--- src/rtl/switch_port.sv ---
// Memory-mapped switch input port: two-flop synchroniser, whole-word debounce,
// and a read-clear status word so software can poll for switch changes.
module switch_port #(
    parameter int WORD_W          = 8,
    parameter int OP_W            = 3,
    parameter int DEBOUNCE_CYCLES = 16,
    parameter int DATA_ADDR       = 2**(WORD_W-OP_W)-1,
    parameter int STAT_ADDR       = 2**(WORD_W-OP_W)-3
) (
    input  logic                   clock,
    input  logic                   reset,
    input  logic [WORD_W-1:0]      switches,
    input  logic [WORD_W-OP_W-1:0] Daddress,
    input  logic                   RE,
    output logic [WORD_W-1:0]      Sdata,
    output logic [WORD_W-1:0]      io_rdata,
    output logic                   io_sel
);

    localparam int ADDR_W = WORD_W - OP_W;
    localparam int CNT_W  = $clog2(DEBOUNCE_CYCLES + 1);

    localparam logic [CNT_W-1:0]  CNT_LAST = CNT_W'(DEBOUNCE_CYCLES - 1);
    localparam logic [CNT_W-1:0]  CNT_SAT  = CNT_W'(DEBOUNCE_CYCLES);
    localparam logic [ADDR_W-1:0] DATA_A   = ADDR_W'(DATA_ADDR);
    localparam logic [ADDR_W-1:0] STAT_A   = ADDR_W'(STAT_ADDR);

    logic [WORD_W-1:0] sync1;
    logic [WORD_W-1:0] sync2;
    logic [WORD_W-1:0] candidate;
    logic [CNT_W-1:0]  count;
    logic              new_flag;
    logic              ovr_flag;

    logic              stable;
    logic              at_last;
    logic              commit;
    logic              is_data;
    logic              is_stat;
    logic              data_read;

    assign stable    = (sync2 == candidate);
    assign at_last   = (count == CNT_LAST);
    assign commit    = stable && at_last && (candidate != Sdata);
    assign is_data   = (Daddress == DATA_A);
    assign is_stat   = (Daddress == STAT_A);
    assign data_read = RE && is_data;

    always_ff @(posedge clock) begin
        if (reset) begin
            sync1 <= '0;
            sync2 <= '0;
        end else begin
            sync1 <= switches;
            sync2 <= sync1;
        end
    end

    // Any bit change restarts the count; the commit happens once, on the edge
    // where the count reaches its last value, and the counter then saturates.
    always_ff @(posedge clock) begin
        if (reset) begin
            candidate <= '0;
            count     <= '0;
            Sdata     <= '0;
        end else if (!stable) begin
            candidate <= sync2;
            count     <= '0;
        end else if (at_last) begin
            count <= CNT_SAT;
            if (commit) begin
                Sdata <= candidate;
            end
        end else if (count < CNT_SAT) begin
            count <= count + 1'b1;
        end
    end

    // A commit landing on the same edge as a data read keeps new_flag set,
    // so the fresh value is still announced, but does not count as overrun.
    always_ff @(posedge clock) begin
        if (reset) begin
            new_flag <= 1'b0;
            ovr_flag <= 1'b0;
        end else begin
            if (commit) begin
                new_flag <= 1'b1;
            end else if (data_read) begin
                new_flag <= 1'b0;
            end

            if (commit && new_flag && !data_read) begin
                ovr_flag <= 1'b1;
            end else if (data_read) begin
                ovr_flag <= 1'b0;
            end
        end
    end

    always_comb begin
        io_rdata = '0;
        io_sel   = 1'b0;
        if (is_data) begin
            io_rdata = Sdata;
            io_sel   = 1'b1;
        end else if (is_stat) begin
            io_rdata = {{(WORD_W-2){1'b0}}, ovr_flag, new_flag};
            io_sel   = 1'b1;
        end
    end

endmodule

--- config.mk ---
export PLATFORM = ihp-sg13g2
export DESIGN_NAME = switch_port
export DESIGN_NICKNAME = d
export VERILOG_FILES = /design/src/rtl/switch_port.sv
export SDC_FILE = /design/constraint.sdc
export NUM_CORES = 1
export LEC_CHECK = 0
export BUFFER_PORTS_ARGS = -buffer_cell sg13g2_buf_2
export CORE_UTILIZATION = 55
export DETAILED_ROUTE_END_ITERATION = 6
export PLACE_DENSITY = 0.81
export SLEW_MARGIN = 20
export SYNTH_ARGS = -nofsm -noshare
export SYNTH_HDL_FRONTEND = slang
export SYNTH_SLANG_ARGS = --single-unit
--- constraint.sdc ---
create_clock -name clock -period 1.9 [get_ports clock]
set_input_delay 0.095 -clock clock [delete_from_list [all_inputs] [get_ports clock]]
set_output_delay 0.095 -clock clock [all_outputs]
set_load 0.1 [all_outputs]
==> impl_metrics.toml, run 1 <==
[global_route]
grt_antenna_before_repair = 0
grt_pass1_wl_um = 7290
grt_pass1_vias = 1203
grt_max_degree = 9
overflow = 0
grt_usage = 0.0557

[pwr]
swShare = 0.135
p_sw_mw = 0.210
irDropWorstVdd_mv = 2.37
p_per_area_nw_per_um2 = 397
power_frac_clock = 0.220
intPower_mw = 1.35
power_leakage_nw = 117
power_frac_comb = 0.049
seqPwrFrac = 0.732

[worst_setup_path]
cp.depth = 5
end_kind = "flop"
cp.arrival_ns = 1.33
path_max_fanout = 8
r2r-end = "Sdata[3]"
cp_slowest_stage_delay_ns = 0.28
path_buf_inv = 0
crit_type = "flop to flop"
crit_chain = "nor2b_2, nand3_1, nor2_2, and3_1, mux2_1"
r2r_start = "count[0]"
slowest_stage = "and3_1"
worstRegToRegCells = 5
r2r_slack_ns = 0.68
required_ns = 2.00
critPathTopFamily = "simple AND/OR/NAND/NOR gates"
start_kind = "flop"

[timing]
fin_worst_skew_ns = 0.00379
fin_crit_ns = 1.22
setup_ws_ns = 0.678
fin_crit_sh = 0.643
drv_fanout = 0
totalNegativeSetupSlack_ns = 0
clock.fmax_ghz = 0.818
setup_violations = 0
relSlewSlack = 0.913
slew_viol_final = 0
tightest_slew_ns = 0.219
hold_violations = 0
rsz0062_at_grt = "false"

[clocking]
insertion_delay_ns = 0.22
clk_path_buf_depth = 2
cts_root_buffer = "buf_4"
clkTransAtPathRegs_ns = 0.04
cts_buffers = 9
cts.sinks = 39
cts_setup_buffers = 0
h-tree-depth = 3
cts_tree = "built"

[route]
drc = 0
post_drt_wl_per_cell_um = 18.3
first_pass_iters = 4
via_per_inst = 4.73
drt_wl_total_um = 4410
vias = 1141
drtIter0Drc = 79
drtAntennaViolNets = 0

[synth]
ys_ff_latch = 39
ys_types = 22
synthCells = 156
synth-simple-area-share = 0.217
muxShareOfSynthArea = 0.0461
synth_compound_area_frac = 0.0133
ys_warn_count = 1
synth_xor_xnor_area_share = 0.0877
netlist_area_um2 = 3150
syn_avg_cell_area_um2 = 20.2
yosysSeqAreaShare = 0.607
synth_comb_area_leader = "simple AND/OR/NAND/NOR gates"

[placed_design]
port_buffers = 32
pre_cts_ws_ns = 0.680
dpl-instance-area_um2 = 3690
place_hpwl_um = 3510
gp_congestion = 0.486

[finish]
fin_util = 0.725
diodes = 0
final_area_um2 = 3920
num-nets-final = 258
area_growth_pct = 24.7
layout-drive-gt1-share = 0.183

[hold_path]
hold_start = "switches[7]"
min_path_type = "input port to flop"
hold_path_depth = 2
min_to = "sync1[7]"

[floorplanning]
fp.dieH_um = 111
io_pins = 33
initial_utilization = 0.581
core_um2 = 5410
die_x_um = 111
die-area_um2 = 12200
taps = 0
std_cell_rows = 19

[job]
maxCapViolations = 0

[status]
status = "finished clean"
[cell usage in the layout (no fill, tap or decap), types with 4 or more instances in the layout]
cell type       n
xnor2_1        10
nor2_1          5
and2_1          7
tiehi          39
buf_4           9
dfrbpq_1       39
mux2_1          8
buf_2          32
dlygate4sd3_1   6
nand4_1         4
nand2_1         6
xor2_1          9
nor2b_1        41
buf_1           6
inv_1           4
[worst max-delay path by stage]
stage | slack [ns] | to | start
floorplan | 0.54 | io_rdata[2] | Daddress[4]
global placement | 0.73 | Sdata[3] | count[0]
detailed placement | 0.68 | Sdata[3] | count[0]
CTS | 0.67 | Sdata[3] | count[0]
global route | 0.56 | Sdata[3] | count[0]
finish | 0.68 | Sdata[3] | count[0]
[power groups by stage]
stage                     Sequential [mW]  Clock (mW)  Combinational (mW)
after detailed placement             1.15           0              0.0663
after CTS                            1.14       0.356              0.0666
final                                1.14       0.342              0.0755
after global placement               1.15           0              0.0635
after floorplan                      1.15           0              0.0481
after global routing                 1.14       0.394              0.0850
[cell families (layout without fill, tap and decap cells)]
family | Yosys count | after routing
muxes | 8 | 8
DFF | 39 | 39
AOI/OAI and AO/OA | 4 | 4
other | 1 | 39
xor gates and xnor gates | 19 | 19
and+or+nand+nor | 75 | 75
buffers and inverters | 10 | 57
[metrics by stage]
stage               hold slack (ns)  std cells  total power [mW]
floorplan                     0.181        194              1.20
global placement              0.248        225              1.21
detailed placement            0.249        225              1.22
CTS                          0.0108        235              1.56
global route                0.00725        241              1.62
finish                       0.0286        241              1.56
[synthesized netlist by cell type]
cell type,n,area [um^2]
a221oi_1,1,14.5
nor2_2,2,21.8
nor2b_2,1,12.7
dfrbpq_1,39,1910
nand2b_1,3,27.2
and3_1,1,12.7
inv_1,3,16.3
nor4_1,2,21.8
xor2_1,9,131
buf_1,6,43.5
a21oi_1,3,27.2
nand3_1,2,18.1
tiehi,1,7.26
nand2_1,6,43.5
nor2b_1,41,372
nand4_1,4,43.5
xnor2_1,10,145
nor2_1,5,36.3
buf_8,1,23.6
nor3_1,1,9.07
and2_1,7,63.5
mux2_1,8,145
[area by class of cell]
type,count,area (um^2)
Clock inverter,1,5.44
Clock buffer,9,131
Timing Repair Buffer,44,432
Tie cell,39,283
Fill cell,230,1490
Sequential cell,39,1910
Multi-Input combinational cell,106,1140
Inverter,3,16.3
[state kept, by name (all words and copies together), names as in the netlist]
register   count
sync1          8
ovr_flag       1
count          5
new_flag       1
sync2          8
candidate      8
Sdata          8
[worst register-to-register path, delay by kind of cell (launching register included)]
kind,cells,stage delay (ns)
and+or+nand+nor,4,0.71
muxes,1,0.21
DFF,1,0.19
[metal layers]
metal   share of wire  up-vias  track usage  wire, um
Metal1              -      658            -         -
Metal2           0.57      467        0.148      2500
Metal3           0.41       16       0.0830      1820
Metal4          0.020        0            0        89
Metal5              0        -            0         0
[repair_timing]
action,4_1_cts,5_1_grt
resized for setup,0,0
endpoints found under the hold margin,0,6
endpoints found under the setup margin,0,0
hold buffers,0,6
Note: power is estimated with default switching activity, not from simulation.
==> run 2: changes to the inputs <==
==> constraint.sdc (replaced) <==
create_clock -name clock -period 1.2 [get_ports clock]
set_input_delay 0.06 -clock clock [delete_from_list [all_inputs] [get_ports clock]]
set_output_delay 0.06 -clock clock [all_outputs]
set_load 0.1 [all_outputs]
==> run 2 against run 1 <==
  * Sequential share of layout area shrank 1.5 points
  * Fmax grew 11%
  * Via count grew 0.88%
  * Final cell count grew 5.4%
  * Critical endpoint is now Sdata[6]
==> impl_metrics.toml, run 2 (synthesis gave the netlist of run 1 again) <==
[timing]
tightest_slew_ns = 0.220
setup_ws_ns = 0.0980
clock.fmax_ghz = 0.907
rsz0062_at_grt = "false"
setup_violations = 0
relSlewSlack = 0.912
drv_fanout = 0
totalNegativeSetupSlack_ns = 0
slew_viol_final = 0
hold_ws_ns = 0.234
fin_crit_sh = 0.918
fin_worst_skew_ns = 0.00199
fin_crit_ns = 1.10
hold_violations = 0

[route]
vias = 1151
drtIter0Drc = 44
first_pass_iters = 4
drt_wl_total_um = 4500
post_drt_wl_per_cell_um = 17.7
via_per_inst = 4.53
drc = 0
drtAntennaViolNets = 0

[global_route]
grt_max_degree = 9
overflow = 0
grt_pass1_vias = 1233
grt_antenna_before_repair = 0
grt_usage = 0.0555
grt_pass1_wl_um = 7360

[worst_setup_path]
crit_chain = "xnor2_1, nand4_1, nor2_2, and3_2, mux2_1"
crit_type = "flop to flop"
endpoint = "Sdata[6]"
r2r-end = "Sdata[6]"
start_kind = "flop"
worstRegToRegCells = 5
critPathTopFamily = "simple AND/OR/NAND/NOR gates"
slowest_stage = "and3_2"
cp.depth = 5
path_max_fanout = 8
path_buf_inv = 0
startpoint = "candidate[2]"
required_ns = 1.31
cp.arrival_ns = 1.21
r2r_start = "candidate[2]"
r2r_slack_ns = 0.1
cp_slowest_stage_delay_ns = 0.23
end_kind = "flop"

[finish]
fin_cells = 254
diodes = 0
layout_commonest_cell = "nor2b_1"
multi_input_area_um2 = 1150
final_area_um2 = 4080
layout-drive-gt1-share = 0.217
regArea_um2 = 1930
final_cell_mix = "41 x nor2b_1, 39 x tiehi, 32 x buf_2"
n_fill_cell = 229
area_growth_pct = 29.5
num-nets-final = 266

[placed_design]
pre_cts_ws_ns = 0.0404
port_buffers = 32
dp_cells = 229
place_hpwl_um = 3400
dpl-instance-area_um2 = 3730
gp_congestion = 0.478

[clocking]
cts.sinks = 39
clk_path_buf_depth = 2
cts_buffers = 9
clkTransAtPathRegs_ns = 0.04
cts_root_buffer = "buf_4"
insertion_delay_ns = 0.22
h-tree-depth = 3
cts_tree = "built"

[floorplanning]
fp.dieH_um = 111
die-area_um2 = 12200
std_cell_rows = 19
io_pins = 33
die_x_um = 111
taps = 0
initial_utilization = 0.581
core_um2 = 5410

[hold_path]
min_path_type = "input port to flop"

[job]
maxCapViolations = 0

[pwr]
power_leakage_nw = 108
p_per_area_nw_per_um2 = 625
irDropWorstVdd_mv = 6.06

[status]
status = "finished clean"
-- run 2: cell type report --
cell class                 instances  area share
clock inverter                     1     0.00134
sequential                        39       0.472
timing repair buffer              52       0.129
clock buffer                      14      0.0410
inverter                           3     0.00445
tie                               39      0.0695
multi-input combinational        106       0.282
-- run 2: through the flow --
stage           util  power (mW)
6_report       0.753        2.55
4_1_cts        0.752        2.56
5_1_grt        0.753        2.63
2_1_floorplan      -        1.90
3_3_place_gp   0.690        1.93
3_5_place_dp   0.690        1.93
-- run 2: worst register-to-register path: stages, from the launching register on --
cell and delay, ns:
dfrbpq_1 0.21, xnor2_1 0.10, nand4_1 0.17, nor2_2 0.09, and3_2 0.23, mux2_1 0.19
-- run 2: power breakdown --
part / internal, mW / total (mW) / switching (mW)
sequential: 1.79 / 1.80 / 0.0108
combinational: 0.0717 / 0.132 / 0.0599
clock: 0.324 / 0.610 / 0.287
-- run 2: worst min-delay path by stage --
stage,start,slack [ns],cells after the start,end
2_1_floorplan,RE,0.15,1,ovr_flag
3_3_place_gp,switches[3],0.21,2,sync1[3]
3_5_place_dp,switches[7],0.21,2,sync1[7]
4_1_cts,Daddress[1],0.23,3,ovr_flag
5_1_grt,Daddress[1],0.26,3,ovr_flag
6_report,Daddress[1],0.23,3,ovr_flag
-- run 2: per-layer routing --
| metal | GRT usage | wire, um | vias up |
|---|---|---|---|
| Metal1 | - | - | 682 |
| Metal2 | 0.153 | 2590 | 456 |
| Metal3 | 0.0763 | 1790 | 13 |
| Metal4 | 0.00353 | 120 | 0 |
| Metal5 | 0 | 0 | - |
-- run 2: timing repair --
action	CTS	global route
hold endpoints to repair	10	0
setup buffers	0	0
hold buffers	10	0
setup endpoints to repair	0	9
resized for setup	0	2
==> run 3: changes to the inputs <==
--- a/config.mk
+++ b/config.mk
@@ -7,6 +7,7 @@
 export LEC_CHECK = 0
 export BUFFER_PORTS_ARGS = -buffer_cell sg13g2_buf_2
 export CORE_UTILIZATION = 55
+export CTS_BUF_LIST = sg13g2_buf_4 sg13g2_buf_8 sg13g2_buf_16
 export DETAILED_ROUTE_END_ITERATION = 6
 export PLACE_DENSITY = 0.81
 export SLEW_MARGIN = 20
==> constraint.sdc (replaced) <==
create_clock -name clock -period 1.2 [get_ports clock]
set_input_delay 0.12 -clock clock [delete_from_list [all_inputs] [get_ports clock]]
set_output_delay 0.12 -clock clock [all_outputs]
set_load 0.1 [all_outputs]
==> run 3 against run 2 <==
  * Flip-flop and latch count unchanged
  * Clock power down 5.2%
  * Critical path type unchanged
  * Combinational power fell by 14%
  * Highest routed layer unchanged
  * First-iteration DRC count is 39% lower
  * Sequential share of layout area grew 2.0 points
  * Register-to-register slack got worse by 0.04 ns
  * Clock skew grew 0.0045 ns
  * Non-clock buffer count shrank 10
  * Global-route usage about the same
  * Die area unchanged
  * Clock-buffer cell count down 5
  * Worst hold slack worse by 0.19 ns
==> impl_metrics.toml, run 3 (synthesis gave the netlist of run 1 again) <==
[route]
drc = 0
drtIter0Drc = 27
post_drt_wl_per_cell_um = 18.3
drtAntennaViolNets = 0
first_pass_iters = 4
via_per_inst = 4.61
vias = 1129
drt_wl_total_um = 4480

[clocking]
h-tree-depth = 3
clkTransAtPathRegs_ns = 0.04
cts.sinks = 39
cts_root_buffer = "buf_4"
cts_tree = "built"
insertion_delay_ns = 0.22
clk_path_buf_depth = 2
cts_buffers = 9

[pwr]
irDropWorstVdd_mv = 8.03
swShare = 0.142
design_power_total_mw = 2.50
intPower_mw = 2.14
p_per_area_nw_per_um2 = 636
power_frac_comb = 0.045
seqPwrFrac = 0.723
power_leakage_nw = 116
power_frac_clock = 0.232
p_sw_mw = 0.355

[timing]
rsz0062_at_grt = "false"
fin_crit_ns = 1.15
relSlewSlack = 0.913
totalNegativeSetupSlack_ns = 0
hold_violations = 0
drv_fanout = 0
slew_viol_final = 0
setup_violations = 0
tightest_slew_ns = 0.219
fin_worst_skew_ns = 0.00650
clock.fmax_ghz = 0.873
setup_ws_ns = 0.0542
fin_crit_sh = 0.955

[finish]
fin_cells = 245
area_growth_pct = 24.7
layout_commonest_cell = "nor2b_1"
fin_util = 0.725
final_cell_mix = "41 x nor2b_1, 39 x tiehi, 32 x buf_2"
num-nets-final = 256
layout-drive-gt1-share = 0.261
diodes = 0

[worst_setup_path]
worstRegToRegCells = 5
required_ns = 1.30
r2r_slack_ns = 0.05
cp.arrival_ns = 1.25
path_max_fanout = 8
start_kind = "flop"
crit_type = "flop to flop"
r2r-end = "Sdata[4]"
startpoint = "candidate[2]"
end_kind = "flop"
r2r_start = "candidate[2]"

[floorplanning]
initial_utilization = 0.581
core_um2 = 5410
std_cell_rows = 19
die_x_um = 111
die-area_um2 = 12200
fp.dieH_um = 111
taps = 0
io_pins = 33

[global_route]
grt_pass1_wl_um = 7220
grt_pass1_vias = 1137
grt_max_degree = 9
grt_usage = 0.0552
grt_antenna_before_repair = 0
overflow = 0

[placed_design]
gp_congestion = 0.486
place_hpwl_um = 3490
dp_cells = 228
pre_cts_ws_ns = 0.0349
port_buffers = 32

[status]
status = "finished clean"

[hold_path]
hold_path_depth = 2
hold_start = "switches[7]"
min_path_type = "input port to flop"
min_to = "sync1[7]"

[job]
maxCapViolations = 0
## run 3: changes by cell type in the layout (fill, tap and decap cells not counted), sizes merged
cell | previous run | this run
buf | 56 | 51
dlygate4sd3 | 10 | 0
inv | 4 | 10
## run 3: metal layers
layer   track usage  vias up  share of wire  wire, um
Metal4            0        0          0.026       115
Metal5            0        -              0         0
Metal2        0.158      440           0.59      2640
Metal1            -      660              -         -
Metal3       0.0739       29           0.39      1730
## run 3: what timing repair did
| item | 4_1_cts | 5_1_grt |
|---|---|---|
| setup buffers | 0 | 1 |
| hold buffers | 0 | 0 |
| setup endpoints to repair | 2 | 9 |
| pin swaps | 0 | 3 |
| hold endpoints to repair | 0 | 0 |
| resized for setup | 1 | 4 |
## run 3: per-stage QoR
step	area, um^2	hold WS (ns)
2_1_floorplan	3450	0.206
3_3_place_gp	3740	0.248
3_5_place_dp	3740	0.251
4_1_cts	3910	0.0393
5_1_grt	3920	0.0210
6_report	3920	0.0477
## run 3: layout make-up
class / instances / area [um^2]
Fill cell: 236 / 1490
Multi-Input combinational cell: 106 / 1160
Inverter: 3 / 18.1
Clock buffer: 9 / 131
Timing Repair Buffer: 42 / 363
Sequential cell: 39 / 1930
Tie cell: 39 / 283
Clock inverter: 7 / 38.1
## run 3: worst max path at each step
stage                   to  slack (ns)  cells past startpoint
6_report          Sdata[4]        0.05                      5
5_1_grt           Sdata[4]      0.0002                      5
4_1_cts           Sdata[4]        0.05                      5
3_5_place_dp      Sdata[4]        0.03                      5
3_3_place_gp      Sdata[3]        0.09                      5
2_1_floorplan  io_rdata[2]       -0.11                      5
## run 3: critical path: stages, from the launching register on
cell	delay (ns)
dfrbpq_1	0.21
xnor2_1	0.10
nand4_1	0.17
nor2_2	0.09
and3_2	0.25
mux2_1	0.19
## run 3: power groups by stage
stage                     Clock, mW  Sequential [mW]  Combinational, mW
final                         0.578             1.80              0.113
after floorplan                   0             1.82             0.0765
after detailed placement          0             1.82              0.108
after global placement            0             1.82              0.103
after CTS                     0.602             1.80              0.109
after global routing          0.664             1.80              0.125
